[config.mk]
export PLATFORM = ihp-sg13g2
export DESIGN_NAME = mix_lane_round
export DESIGN_NICKNAME = d
export VERILOG_FILES = /design/src/rtl/mix_pkg.sv /design/src/rtl/mix_lane_round.sv
export SDC_FILE = /design/constraint.sdc
export NUM_CORES = 1
export LEC_CHECK = 0
export BUFFER_PORTS_ARGS = -buffer_cell sg13g2_buf_4
export CAP_MARGIN = 40
export CORE_MARGIN = 22
export CORE_UTILIZATION = 30
export DETAILED_ROUTE_END_ITERATION = 12
export RECOVER_POWER = 50
export SYNTH_ARGS = -nofsm -noshare
export SYNTH_HDL_FRONTEND = slang
export SYNTH_SLANG_ARGS = --single-unit
[constraint.sdc]
create_clock -name vclk -period 8.2
set_input_delay 1.64 -clock vclk [all_inputs]
set_output_delay 1.64 -clock vclk [all_outputs]
set_load 0.02 [all_outputs]
[src/rtl/mix_pkg.sv]
// Shared definitions for the mixing-stream checker: lane geometry,
// FSM state encoding and the lane seed used at the start of every run.
package mix_pkg;

  localparam int LANES      = 8;
  localparam int LANE_W     = 32;
  localparam int MIX_SHIFT  = 16;
  localparam int LANE_IDX_W = $clog2(LANES);

  typedef logic [LANE_IDX_W-1:0] lane_idx_t;
  typedef logic [LANE_W-1:0]     lane_t;
  typedef lane_t [LANES-1:0]     lane_vec_t;

  typedef enum logic [1:0] {
    IDLE,
    COLLECT,
    MIX,
    COMPARE
  } state_t;

  // Lane i starts every run holding the value i.
  function automatic lane_t lane_seed(input int unsigned i);
    return lane_t'(i);
  endfunction

endpackage

[src/rtl/mix_lane_round.sv]
// One combinational mixing round over all eight lanes. Each lane adds
// its left neighbour and folds in a shifted copy of the lane three
// positions ahead; all arithmetic wraps at 32 bits.
module mix_lane_round
  import mix_pkg::*;
(
  input  lane_vec_t lanes_in,
  output lane_vec_t lanes_out
);

  // Every lane is computed from the old lane values in parallel.
  for (genvar g = 0; g < LANES; g++) begin : g_lane
    assign lanes_out[g] = (lanes_in[g] + lanes_in[(g + LANES - 1) % LANES])
                        ^ (lanes_in[(g + 3) % LANES] << MIX_SHIFT);
  end

endmodule

[ihp-sg13g2_excerpts/config.mk]
# From ihp-sg13g2/config.mk (excerpt)
# The design's config.mk overrides what is set with ?=.
export DONT_USE_CELLS += \
sg13g2_lgcp_1 \
sg13g2_sighold \
sg13g2_slgcp_1 \
sg13g2_dfrbp_2
export IO_PLACER_V ?= Metal2
export IO_PLACER_H ?= Metal3
export MIN_ROUTING_LAYER    ?= Metal2
export MAX_ROUTING_LAYER    ?= Metal5
[ihp-sg13g2_excerpts/tech.lef]
# From ihp-sg13g2/lef/sg13g2_tech.lef (excerpt)
LAYER Metal2
  TYPE ROUTING ;
  DIRECTION VERTICAL ;
  PITCH 0.48 ;
  WIDTH 0.20 ;
END Metal2
LAYER Metal3
  TYPE ROUTING ;
  DIRECTION HORIZONTAL ;
  PITCH 0.42 ;
  WIDTH 0.20 ;
END Metal3
LAYER Metal4
  TYPE ROUTING ;
  DIRECTION VERTICAL ;
  PITCH 0.48 ;
  WIDTH 0.20 ;
END Metal4
LAYER Metal5
  TYPE ROUTING ;
  DIRECTION HORIZONTAL ;
  PITCH 0.42 ;
  WIDTH 0.20 ;
END Metal5
# From ihp-sg13g2/lef/sg13g2_stdcell.lef (excerpt)
SITE CoreSite
  CLASS CORE ;
  SIZE 0.48 BY 3.78 ;
END CoreSite
[ihp-sg13g2_excerpts/setRC.tcl]
# From ihp-sg13g2/setRC.tcl (excerpt)
# Resistance in kohm and capacitance in pF, per um of wire. Final timing uses extracted values instead.
set_layer_rc -layer Metal2 -resistance 2.53519E-03 -capacitance 1.69121E-04
set_layer_rc -layer Metal3 -resistance 1.54329E-03 -capacitance 1.82832E-04
set_layer_rc -layer Metal4 -resistance 6.31424E-04 -capacitance 1.66454E-04
set_layer_rc -layer Metal5 -resistance 6.84051E-04 -capacitance 8.57431E-05
set_wire_rc -signal -resistance 2.07259E-03 -capacitance 1.73072E-04
set_wire_rc -clock -resistance 2.48603E-03 -capacitance 1.44812E-04
[ihp-sg13g2_excerpts/cells.lib]
/* An excerpt, not the whole library; the values are those that the flow read. It holds, for a
   selection of cell families, the type with the most total area after synthesis (run 1). Some cells
   of the worst setup path after layout (run 1) are included. Delay tables are given for some arcs
   of that path, cut to the rows and columns near its slews and loads. Of an arc's conditions, only
   those that set its delay on the path are kept. Further tables are examples, with their first few
   index points only. Everything else is left out. */
/* ihp-sg13g2/lib/sg13g2_stdcell_typ_1p20V_25C.lib */
library (sg13g2_stdcell_typ_1p20V_25C) {
  delay_model : table_lookup;
  capacitive_load_unit (1,pf);
  leakage_power_unit : "1pW";
  time_unit : "1ns";
  voltage_unit : "1V";
  input_threshold_pct_fall : 50;
  input_threshold_pct_rise : 50;
  nom_temperature : 25;
  nom_voltage : 1.2;
  output_threshold_pct_fall : 50;
  output_threshold_pct_rise : 50;
  slew_lower_threshold_pct_fall : 20;
  slew_lower_threshold_pct_rise : 20;
  slew_upper_threshold_pct_fall : 80;
  slew_upper_threshold_pct_rise : 80;
  operating_conditions (sg13g2_stdcell_typ_1p20V_25C) {
    process : 1;
    temperature : 25;
    voltage : 1.2;
  }
  power_lut_template (POWER_7x7ds1) {
    variable_1 : input_transition_time;
    variable_2 : total_output_net_capacitance;
  }
  lu_table_template (TIMING_DELAY_7x7ds1) {
    variable_1 : input_net_transition;
    variable_2 : total_output_net_capacitance;
  }
  cell (sg13g2_a21oi_1) {
    area : 9.072;
    cell_leakage_power : 114.477;
    pin (Y) {
      direction : "output";
      function : "!((A1*A2)+B1)";
      timing () {
        related_pin : "A1";
        timing_sense : negative_unate;
        timing_type : combinational;
        cell_fall (TIMING_DELAY_7x7ds1) {
          index_1 ("0.0186, 0.0966, 0.174, 0.3294");
          index_2 ("0.001, 0.0234, 0.039");
          values ( \
            "0.0394872, 0.134277, 0.198303", \
            "0.0686326, 0.176287, 0.240891", \
            "0.0868663, 0.213236, 0.281434", \
            "0.112125, 0.271752, 0.351187" \
          );
        }
      }
    }
    pin (A1) {
      direction : "input";
      capacitance : 0.00301392;
      rise_capacitance : 0.00298592;
      fall_capacitance : 0.00304192;
    }
    pin (A2) {
      direction : "input";
      capacitance : 0.00304949;
      rise_capacitance : 0.00309582;
      fall_capacitance : 0.00300316;
    }
    pin (B1) {
      direction : "input";
      capacitance : 0.00287829;
      rise_capacitance : 0.0029488;
      fall_capacitance : 0.00280779;
    }
  }
  cell (sg13g2_a221oi_1) {
    area : 14.5152;
    pin (Y) {
      direction : "output";
      function : "!((A1*A2)+(B1*B2)+C1)";
      timing () {
        related_pin : "C1";
        timing_sense : negative_unate;
        timing_type : combinational;
        when : "(!A1 * !A2 * B1 * !B2)";
        cell_fall (TIMING_DELAY_7x7ds1) {
          index_1 ("0.0186, 0.0966");
          index_2 ("0.001, 0.0234");
          values ( \
            "0.0251661, 0.0766591", \
            "0.0502462, 0.123242" \
          );
        }
      }
    }
    pin (A1) {
      direction : "input";
      capacitance : 0.00296655;
      rise_capacitance : 0.00294125;
      fall_capacitance : 0.00299185;
    }
    pin (A2) {
      direction : "input";
      capacitance : 0.00300247;
      rise_capacitance : 0.00305076;
      fall_capacitance : 0.00295419;
    }
    pin (B1) {
      direction : "input";
      capacitance : 0.00292453;
      rise_capacitance : 0.00291621;
      fall_capacitance : 0.00293285;
    }
    pin (B2) {
      direction : "input";
      capacitance : 0.00302059;
      rise_capacitance : 0.00308525;
      fall_capacitance : 0.00295594;
    }
    pin (C1) {
      direction : "input";
      capacitance : 0.0028559;
      rise_capacitance : 0.00293337;
      fall_capacitance : 0.00277843;
    }
  }
  cell (sg13g2_buf_1) {
    area : 7.2576;
    cell_leakage_power : 110.317;
    pin (X) {
      direction : "output";
      function : "A";
      timing () {
        related_pin : "A";
        timing_sense : positive_unate;
        timing_type : combinational;
        cell_fall (TIMING_DELAY_7x7ds1) {
          index_1 ("0.0186, 0.0966");
          index_2 ("0.0234, 0.039");
          values ( \
            "0.107891, 0.142774", \
            "0.142136, 0.177085" \
          );
        }
      }
    }
    pin (A) {
      direction : "input";
      capacitance : 0.00226339;
      rise_capacitance : 0.00229273;
      fall_capacitance : 0.00223405;
    }
  }
  cell (sg13g2_nor3_1) {
    area : 9.072;
    pin (Y) {
      direction : "output";
      function : "!(A+B+C)";
      timing () {
        related_pin : "A";
        timing_sense : negative_unate;
        timing_type : combinational;
        cell_fall (TIMING_DELAY_7x7ds1) {
          index_1 ("0.0966, 0.174");
          index_2 ("0.001, 0.0234, 0.039");
          values ( \
            "0.0590057, 0.125673, 0.161481", \
            "0.0774816, 0.161785, 0.203353" \
          );
        }
      }
    }
    pin (A) {
      direction : "input";
      capacitance : 0.00301098;
      rise_capacitance : 0.00297013;
      fall_capacitance : 0.00305182;
    }
    pin (B) {
      direction : "input";
      capacitance : 0.00302226;
      rise_capacitance : 0.00301265;
      fall_capacitance : 0.00303188;
    }
    pin (C) {
      direction : "input";
      capacitance : 0.00289876;
      rise_capacitance : 0.00297618;
      fall_capacitance : 0.00282134;
    }
  }
  cell (sg13g2_o21ai_1) {
    area : 9.072;
    cell_leakage_power : 126.64;
    pin (Y) {
      direction : "output";
      function : "!((A1+A2)*B1)";
      timing () {
        related_pin : "A1";
        timing_sense : negative_unate;
        timing_type : combinational;
        cell_fall (TIMING_DELAY_7x7ds1) {
          index_1 ("0.0966, 0.174, 0.3294, 0.6408, 1.263");
          index_2 ("0.0234, 0.039, 0.0648, 0.108");
          values ( \
            "0.176555, 0.241735, 0.348663, 0.527427", \
            "0.206298, 0.274053, 0.382101, 0.560917", \
            "0.254549, 0.329951, 0.444608, 0.626838", \
            "0.328458, 0.419869, 0.550991, 0.749079", \
            "0.433131, 0.552685, 0.716619, 0.949946" \
          );
        }
      }
    }
    pin (A1) {
      direction : "input";
      capacitance : 0.00337155;
      rise_capacitance : 0.00346418;
      fall_capacitance : 0.00327892;
    }
    pin (A2) {
      direction : "input";
      capacitance : 0.0033406;
      rise_capacitance : 0.00352754;
      fall_capacitance : 0.00315366;
    }
    pin (B1) {
      direction : "input";
      capacitance : 0.00320963;
      rise_capacitance : 0.00329962;
      fall_capacitance : 0.00311964;
    }
  }
  cell (sg13g2_xnor2_1) {
    area : 14.5152;
    cell_leakage_power : 194.767;
    pin (Y) {
      direction : "output";
      function : "!(A^B)";
      timing () {
        related_pin : "B";
        timing_sense : positive_unate;
        timing_type : combinational;
        when : "A";
        cell_rise (TIMING_DELAY_7x7ds1) {
          index_1 ("0.0186, 0.0966");
          index_2 ("0.001, 0.0234, 0.039");
          values ( \
            "0.0680719, 0.134896, 0.177704", \
            "0.100331, 0.168662, 0.211868" \
          );
        }
      }
      internal_power () {
        related_pin : "B";
        rise_power (POWER_7x7ds1) {
          index_1 ("0.0186, 0.0966");
          index_2 ("0.001, 0.0234, 0.039");
          values ( \
            "0.00795466, 0.0079216, 0.00774113", \
            "0.00761747, 0.00777512, 0.00773681" \
          );
        }
      }
    }
    pin (A) {
      direction : "input";
      capacitance : 0.00562179;
      rise_capacitance : 0.00565498;
      fall_capacitance : 0.0055886;
    }
    pin (B) {
      direction : "input";
      capacitance : 0.00508831;
      rise_capacitance : 0.00510961;
      fall_capacitance : 0.00506701;
    }
  }
}
# The excerpt's cells in the synthesized netlist (run 1)
# synth_cell_usage
cell_type	count	total_area_um2
xnor2_1	518	7518.9
buf_1	301	2184.5
o21ai_1	195	1769.0
a21oi_1	176	1596.7
a221oi_1	44	638.7
nor3_1	61	553.4
types not in the excerpt (25)	1076	10072.3
total	2371	24333.5

# Cell delays on the worst setup path of the routed design (run 1)
# With extracted wires. A load is pins plus wire; the timer also models wire resistance, so a delay can differ from the table's value at that load.
# layout_path_start
kind	in2out
port_arrival_ns	1.6400
# layout_arcs
cell_type	pins	edges	input_wire_delay_ns	input_slew_ns	load_cap_pF	arc_delay_ns
buf_4	A -> X	fall -> fall	0.0000	0.0001	0.0283	0.0721
buf_1	A -> X	fall -> fall	0.0003	0.0346	0.0262	0.1208
a21oi_1	A2 -> Y	fall -> rise	0.0004	0.0871	0.0074	0.1188
a221oi_1	C1 -> Y	rise -> fall	0.0001	0.0904	0.0071	0.0678
a221oi_1	C1 -> Y	fall -> rise	0.0000	0.0916	0.0040	0.1106
o21ai_1	A1 -> Y	rise -> fall	0.0000	0.1214	0.0272	0.2018
a21oi_1	B1 -> Y	fall -> rise	0.0009	0.1755	0.0154	0.1904
nor3_1	A -> Y	rise -> fall	0.0002	0.1673	0.0046	0.0890
nor3_1	A -> Y	fall -> rise	0.0000	0.0571	0.0571	0.5827
o21ai_1	A1 -> Y	rise -> fall	0.0021	0.7250	0.0428	0.4564
a21oi_1	A1 -> Y	fall -> rise	0.0019	0.3454	0.0212	0.2719
a221oi_1	A2 -> Y	rise -> fall	0.0003	0.2292	0.0049	0.1459
nor2_1	A -> Y	fall -> rise	0.0000	0.1002	0.0448	0.3272
a21oi_1	B1 -> Y	rise -> fall	0.0028	0.3764	0.0052	0.1004
nor3_1	A -> Y	fall -> rise	0.0000	0.0950	0.0133	0.2119
a21oi_1	A1 -> Y	rise -> fall	0.0002	0.1976	0.0158	0.1774
o21ai_1	A2 -> Y	fall -> rise	0.0002	0.1352	0.0099	0.1666
a21oi_1	A1 -> Y	rise -> fall	0.0001	0.1461	0.0104	0.1307
a21oi_1	A1 -> Y	fall -> rise	0.0001	0.0956	0.0079	0.1147
xnor2_1	B -> Y	rise -> rise	0.0001	0.0889	0.0050	0.1093
buf_4	A -> X	rise -> rise	0.0000	0.0796	0.0224	0.1210
# layout_path_end
arrival_time_ns	5.5376
required_ns	6.5600
path_slack_ns	1.0224

==> results by group, run 1 <==
Placed design
  • Placed wire-length estimate: 88.4 mm
  • # port buffers: 512
  • Dpl ws: 1.39 ns
  • Routability Congestion: 0.616
  • Dpl cells: 2,667

Final layout
  • Final Util: 36.1%
  • Diode count: 0
  • Clk_buf instances: 0
  • Register Area: 0 µm²
  • Final non-filler cell total: 2,667
  • Most frequent cells in the layout: 518 x xnor2_1, 388 x buf_4, 244 x buf_1
  • Area grow syn2layout: 19.7%
  • Most common cell after layout, fill and taps aside: xnor2_1
  • FFs & Latches: 0
  • Final net count: 2,925
  • Share of post-route cells with drive strength above 1: 14.7%
  • Area of the multi-input gates: 21,200 µm²
  • Fillers: 5,533

Die
  • Ports: 512
  • Tap Cells: 0
  • DIE WIDTH: 329 µm
  • Die height: 329 µm
  • Initial core utilization: 30.2%
  • Core box area: 80,700 µm²
  • Die ar.: 108,000 µm²
  • Row count: 75

Power
  • Total power: 1.26 mW
  • Sw frac: 58.5%
  • Top pwr grp: combinational cells
  • Gate power share: 99.8%
  • Lkg Pwr: 3360 nW
  • Comb power: 1.26 mW
  • Peak VDD IR: 1.43 mV
  • Psw: 0.739 mW
  • Seq. pwr: 0 mW
  • P per Cell Area: 43.3 nW/µm²
  • Flop pwr share: 0%
  • Pint: 0.520 mW

STA
  • Peak Freq: 0.139 GHz
  • Max-fanout violation count: 0
  • RSZ-0062 raised after global routing: no
  • Fin. Hold Viols: 0
  • Fin Setup TNS: 0 ns
  • Tcrit/Tclk final: 87.5%
  • # setup viols final: 0
  • Tmin final: 7.18 ns
  • Slew Limit Headroom: 68.4%
  • Actual transition at the worst max-transition pin: 0.791 ns
  • Final worst slack: 1.02 ns
  • Final Max Tran Viols: 0

Clocking
  • Post-CTS Setup Repair Bufs: 0
  • CTS Hold Bufs: 0
  • Resized Gates After CTS: 0

Yosys
  • Ranking of synthesized cells by area: xnor2_1 31%, buf_1 9.0%, o21ai_1 7.3%
  • Yosys Warn Count: 0
  • Gate Count Post-Synth: 2,371
  • Mapped Area: 24,300 µm²
  • Unique cell type count in the Yosys netlist: 31
  • Area leader, netlist: xnor2_1
  • Avg Inst Size Synth: 10.3 µm²
  • Post-synthesis sequential area ratio: 0%
  • Syn nets: 2,627
  • Yosys top cell area share: 30.9%

Setup path
  • Cell seen most often among critical-path stages: a21oi_1
  • Crit path max fanout: 5
  • Worst EP arrival: 5.54 ns
  • Crit end category: output port
  • Delay of the slowest critical-path stage: 0.58 ns
  • Critical path cell sequence: buf_4 > buf_1 > a21oi_1 > a221oi_1 > a221oi_1 > o21ai_1 > a21oi_1 > nor3_1 > nor3_1 > o21ai_1 > a21oi_1 > a221oi_1 > nor2_1 > a21oi_1 > nor3_1 > a21oi_1 > o21ai_1 > a21oi_1 > a21oi_1 > xnor2_1 > buf_4
  • WP buf/inv: 3
  • WP data required: 6.56 ns
  • Crit path max-delay family: compound AO/OA/AOI/OAI gates
  • Critical Setup Path Class: primary input to output port
  • Crit path max-delay cell type: nor3_1
  • Crit path launch type: primary input

GRT
  • Vias in the first global route: 15.8k
  • GRT overflow: 0
  • Gr usage total: 11.2%
  • Largest net degree at the start of global routing: 9
  • First-pass GRT wire length: 133 mm
  • Initial antenna violation count: 0

Route
  • WL Metal2: 45.3 mm
  • Drt first pass iters: 5
  • Vias after detailed routing: 16.8k
  • DR vias/cell: 6.32
  • Top Layer Used: Metal5
  • DRT Wirelength: 97.6 mm
  • Routed wl Metal3: 45.4 mm
  • Starting DRC count in detailed routing: 1,172
  • Routed Antenna Nets: 0
  • Residual DRC count: 0
  • DR WL Metal4: 6.74 mm
  • Routed length per instance: 36.6 µm

Run
  • Max-Cap Viols: 0

Min path
  • Hold Crit Class: primary input to output port

Status
  • Run status: complete, no violations
-- through the flow --
stage	hold slack (ns)	cell area, µm²
after floorplan	3.46	24300
after global placement	3.50	30100
after detailed placement	3.51	30100
after CTS	3.51	30100
after global routing	3.55	29100
final	3.53	29100
-- cell families after synthesis --
logic type / Yosys count / share of synthesized area [%]
xor+xnor: 626 / 37.3
buf+inv: 439 / 12.9
simple gates: 790 / 28.2
mux: 2 / 0.149
compound gates: 514 / 21.4
-- routing by layer --
metal,global-route usage [%],up-vias
Metal5,0,-
Metal4,1.31,12
Metal3,18.7,724
Metal2,25.6,7868
Metal1,-,8239
-- cells in the mapped netlist --
master / instances
nor2_1: 198
inv_1: 103
or4_1: 10
and2_1: 60
or3_1: 12
nor4_1: 22
buf_4: 9
nor3_1: 61
buf_8: 2
buf_1: 301
buf_2: 24
nor3_2: 3
xor2_1: 108
and4_1: 3
a21o_1: 64
xnor2_1: 518
a21oi_2: 3
nand2b_1: 31
nor2b_1: 24
and3_1: 17
nor4_2: 3
nand2_1: 170
o21ai_1: 195
a221oi_1: 44
or2_1: 69
a22oi_1: 32
mux2_1: 2
a21oi_1: 176
nand3_1: 74
nand3b_1: 15
nand4_1: 18
-- final cells by class --
cell class         count  share of cell area, %
inverters            103                   1.92
multi-input cells   1932                   72.7
repair buffers       632                   25.4
-- worst paths after layout --
check                             to  slack [ns]           from  cells past startpoint
worst max-delay path  lanes_out[159]        1.02   lanes_in[96]                     21
worst min-delay path  lanes_out[224]        3.53  lanes_in[224]                      3
-- worst min-delay path, delay by kind of cell --
| kind | cells | cell delay [ns] |
|---|---|---|
| buffers and inverters | 2 | 0.19 |
| XOR/XNOR | 1 | 0.06 |
-- power groups by stage --
stage / registers (mW) / logic, mW / clock network (mW)
CTS: 0 / 1.35 / 0
detailed placement: 0 / 1.35 / 0
global placement: 0 / 1.33 / 0
global route: 0 / 1.35 / 0
floorplan: 0 / 0.732 / 0
Note: power is estimated with default switching activity, not from simulation.
==> run 2: changes to the inputs <==
- CORE_ASPECT_RATIO: unset -> 0.9
==> results by group, run 2 (synthesized netlist as in run 1, its figures left out) <==
Status
  • Run status: complete, no violations

Power
  • Psw: 0.748 mW
  • Top pwr grp: combinational cells
  • Sw frac: 58.8%
  • Gate power share: 99.8%
  • Seq. pwr: 0 mW
  • Pint: 0.520 mW
  • P per Cell Area: 43.6 nW/µm²
  • Flop pwr share: 0%
  • Total power: 1.27 mW
  • Comb power: 1.27 mW
  • Lkg Pwr: 3350 nW
  • Peak VDD IR: 2.24 mV

Setup path
  • Critical path cell sequence: buf_4 > buf_1 > nor2_1 > or3_1 > nand3_1 > a22oi_1 > nor3_1 > nor4_1 > a21oi_1 > nor3_1 > nor3_1 > a221oi_1 > nor4_1 > nor3_1 > a21oi_1 > o21ai_1 > a22oi_1 > a21o_1 > o21ai_1 > xnor2_1 > buf_4
  • Critical Setup Path Class: primary input to output port
  • Worst EP arrival: 5.47 ns
  • Cell seen most often among critical-path stages: nor3_1
  • Delay of the slowest critical-path stage: 0.53 ns
  • Crit path launch type: primary input
  • WP data required: 6.56 ns
  • Crit end category: output port
  • Crit path max-delay cell type: nor4_1
  • Crit path max fanout: 8
  • Setup crit start: lanes_in[66]

Route
  • DR vias/cell: 6.35
  • Routed length per instance: 36.8 µm
  • Starting DRC count in detailed routing: 1,212
  • Drt first pass iters: 5
  • DRT Wirelength: 98.2 mm
  • Residual DRC count: 0
  • Routed wl Metal3: 44.4 mm
  • DR WL Metal4: 5.50 mm
  • Routed Antenna Nets: 0
  • Top Layer Used: Metal5
  • WL Metal2: 48.2 mm
  • Vias after detailed routing: 16.9k

Final layout
  • Share of post-route cells with drive strength above 1: 14.7%
  • Final net count: 2,925
  • Area grow syn2layout: 19.7%
  • FFs & Latches: 0
  • Final non-filler cell total: 2,667
  • Most common cell after layout, fill and taps aside: xnor2_1
  • Final Instance Area: 29,100 µm²
  • Diode count: 0
  • Register Area: 0 µm²
  • Clk_buf instances: 0
  • Most frequent cells in the layout: 518 x xnor2_1, 388 x buf_4, 244 x buf_1

GRT
  • Gr usage total: 11.3%
  • Vias in the first global route: 15.7k
  • Largest net degree at the start of global routing: 9
  • Initial antenna violation count: 0
  • GRT overflow: 0
  • First-pass GRT wire length: 134 mm

Min path
  • Hold Crit Class: primary input to output port
  • HP Start: lanes_in[0]
  • Cell count of the worst hold path: 3

STA
  • Actual transition at the worst max-transition pin: 0.842 ns
  • Max-fanout violation count: 0
  • RSZ-0062 raised after global routing: no
  • Slew Limit Headroom: 66.4%
  • Fin Setup TNS: 0 ns
  • Peak Freq: 0.141 GHz
  • # setup viols final: 0
  • Tmin final: 7.11 ns
  • Tcrit/Tclk final: 86.7%
  • Fin. Hold Viols: 0
  • Final Max Tran Viols: 0

Placed design
  • Dpl cells: 2,667
  • Routability Congestion: 0.610
  • Placed wire-length estimate: 89.4 mm
  • Placed Area: 30,100 µm²
  • # port buffers: 512

Clocking
  • Post-CTS Setup Repair Bufs: 0
  • CTS Hold Bufs: 0
  • Resized Gates After CTS: 0

Die
  • Row count: 71
  • Tap Cells: 0
  • Ports: 512
  • Die height: 314 µm
  • Initial core utilization: 30.2%
  • Core box area: 80,500 µm²
  • Die ar.: 108,000 µm²
  • DIE WIDTH: 344 µm

Run
  • Max-Cap Viols: 0
## run 2: worst paths after layout
path              slack, ns             to
setup / recovery       1.09  lanes_out[94]
hold / removal         3.53  lanes_out[32]
## run 2: power groups by stage
| stage | registers (mW) | logic, mW | clock network [mW] |
|---|---|---|---|
| after global routing | 0 | 1.36 | 0 |
| after CTS | 0 | 1.36 | 0 |
| after detailed placement | 0 | 1.35 | 0 |
| after global placement | 0 | 1.34 | 0 |
| after floorplan | 0 | 0.732 | 0 |
## run 2: area by class of cell
type	instances	area, µm²
fill	5487	51400
timing repair buffer	632	7400
inverter	103	561
multi-input combinational	1932	21200
## run 2: critical path: cells and delay by family
family | cells | cell delay [ns]
AND/OR/NAND/NOR | 9 | 1.71
AO/OA/AOI/OAI | 8 | 1.63
buffers and inverters | 3 | 0.35
XOR/XNOR | 1 | 0.12
## run 2: metal layers
layer / up-vias / GRT usage, %
Metal5: - / 0
Metal4: 10 / 0.320
Metal3: 752 / 18.3
Metal2: 7920 / 27.5
Metal1: 8247 / -
## run 2: metrics by stage
step / setup WS [ns] / hold slack (ns) / utilization, %
finish: 1.09 / 3.53 / 36.2
global route: 0.782 / 3.55 / 36.2
detailed placement: 1.29 / 3.51 / 37.3
global placement: 1.46 / 3.51 / 37.3
floorplan: 2.36 / 3.46 / -
CTS: 1.27 / 3.51 / 37.3
==> run 3: changes to the inputs <==
- ABC_AREA: unset -> 1
- SLEW_MARGIN: unset -> 20
==> results by group, run 3 <==
Yosys
  • Syn nets: 2,821
  • Area leader, netlist: nand2_1
  • Yosys top cell area share: 28.1%
  • Post-synthesis sequential area ratio: 0%
  • Yosys Warn Count: 0
  • Top cells by instance count after synthesis: 875 x nand2_1, 471 x inv_1, 278 x xnor2_1, 239 x nand2_2, 142 x nand3_1
  • Unique cell type count in the Yosys netlist: 26
  • Gate Count Post-Synth: 2,565
  • Mapped Area: 22,600 µm²
  • Avg Inst Size Synth: 8.80 µm²
  • Most numerous cell in the Yosys netlist: nand2_1
  • Ranking of synthesized cells by area: nand2_1 28%, xnor2_1 18%, nand2_2 12%

Route
  • Routed Antenna Nets: 0
  • Routed length per instance: 31.8 µm
  • DRT Wirelength: 95.8 mm
  • Vias after detailed routing: 16.4k
  • Residual DRC count: 0
  • Drt first pass iters: 5
  • Starting DRC count in detailed routing: 964
  • DR vias/cell: 5.46

Setup path
  • Worst EP arrival: 5.05 ns
  • Crit path max fanout: 5
  • Crit end category: output port
  • Critical Setup Path Class: primary input to output port
  • Delay of the slowest critical-path stage: 0.28 ns
  • Crit path max-delay family: simple AND/OR/NAND/NOR gates
  • Critical path depth: 34
  • Crit path max-delay cell type: o21ai_1
  • WP data required: 6.56 ns
  • WP buf/inv: 2
  • Crit path launch type: primary input

STA
  • Fin. Hold Viols: 0
  • Final Max Tran Viols: 0
  • Actual transition at the worst max-transition pin: 0.358 ns
  • RSZ-0062 raised after global routing: no
  • Tmin final: 6.69 ns
  • Tcrit/Tclk final: 81.6%
  • Max-fanout violation count: 0
  • Slew Limit Headroom: 85.7%
  • Fin Setup TNS: 0 ns
  • Peak Freq: 0.149 GHz
  • # setup viols final: 0

GRT
  • GRT overflow: 0
  • Largest net degree at the start of global routing: 7
  • Vias in the first global route: 16.1k
  • Initial antenna violation count: 0
  • First-pass GRT wire length: 130 mm
  • Gr usage total: 11.9%

Placed design
  • Placed wire-length estimate: 90.6 mm
  • Placed Area: 28,900 µm²
  • Routability Congestion: 0.626
  • # port buffers: 512

Power
  • Psw: 0.662 mW
  • Top pwr grp: combinational cells
  • Pint: 0.451 mW
  • Seq. pwr: 0 mW
  • Peak VDD IR: 1.24 mV
  • Lkg Pwr: 2970 nW
  • P per Cell Area: 39.6 nW/µm²
  • Flop pwr share: 0%
  • Sw frac: 59.3%
  • Gate power share: 99.8%
  • Comb power: 1.11 mW

Clocking
  • CTS Hold Bufs: 0
  • Resized Gates After CTS: 0
  • Post-CTS Setup Repair Bufs: 0

Final layout
  • Area grow syn2layout: 24.8%
  • Most common cell after layout, fill and taps aside: nand2_1
  • Most frequent cells in the layout: 911 x nand2_1, 472 x inv_1, 425 x buf_4
  • Share of post-route cells with drive strength above 1: 22.2%
  • Final net count: 3,272
  • Final Instance Area: 28,200 µm²
  • Diode count: 0
  • Register Area: 0 µm²
  • FFs & Latches: 0
  • Clk_buf instances: 0

Die
  • Initial core utilization: 30.4%
  • DIE WIDTH: 333 µm
  • Ports: 512
  • Tap Cells: 0
  • Die height: 304 µm
  • Core box area: 74,300 µm²
  • Die ar.: 101,000 µm²
  • Row count: 68

Min path
  • Hold Crit Class: primary input to output port
  • Cell count of the worst hold path: 3

Run
  • Max-Cap Viols: 0

Status
  • Run status: complete, no violations
[run 3: changes by cell type after synthesis, moves of 156 or more]
cell / delta
nand2_1: +705
inv_1: +368
buf_1: -282
xnor2_1: -240
nand2_2: +239
o21ai_1: -156
[run 3: cell families (layout without fill, tap and decap cells)]
kind of cell	after synthesis	after routing	synth area share [%]
buf+inv	561	1010	16.9
xor+xnor	323	323	20.8
simple gates	1507	1507	55.1
compound gates	174	174	7.20
[run 3: power groups by stage]
stage                     logic, mW  clock network [mW]  registers, mW
after global routing           1.19                   0              0
after CTS                      1.16                   0              0
after detailed placement       1.16                   0              0
after global placement         1.15                   0              0
after floorplan               0.609                   0              0
[run 3: routing by layer]
layer / share of wire, % / track usage, % / vias up / wire length [µm]
Metal2: 47 / 27.1 / 7491 / 45100
Metal1: - / - / 8452 / -
Metal3: 48 / 20.8 / 493 / 46100
Metal4: 4.8 / 0.176 / 6 / 4600
Metal5: 0.061 / 0 / - / 58
[run 3: tightest hold or removal path, cell delays in order]
cell,delay (ns)
buf_4,0.07
xnor2_1,0.07
buf_4,0.09
[run 3: worst paths after layout]
check                        start        endpoint  slack, ns
worst min-delay path  lanes_in[76]  lanes_out[252]       3.51
worst max-delay path  lanes_in[32]   lanes_out[94]       1.51
[run 3: cell type report]
class                           instances  area [µm²]
Timing Repair Buffer                  512        6800
Multi-Input combinational cell       2004       18600
Fill cell                            5375       46100
Inverter                              498        2760
[run 3: metrics by stage]
stage | hold WS (ns) | setup WS [ns] | utilization, % | power, mW | cells
finish | 3.51 | 1.51 | 37.9 | 1.12 | 3014
global route | 3.52 | 1.13 | 37.9 | 1.19 | 3014
CTS | 3.50 | 1.77 | 39.0 | 1.16 | 3014
detailed placement | 3.50 | 1.78 | 39.0 | 1.16 | 3014
global placement | 3.50 | 1.78 | 39.0 | 1.15 | 3014
floorplan | 3.45 | 2.78 | - | 0.609 | 2565
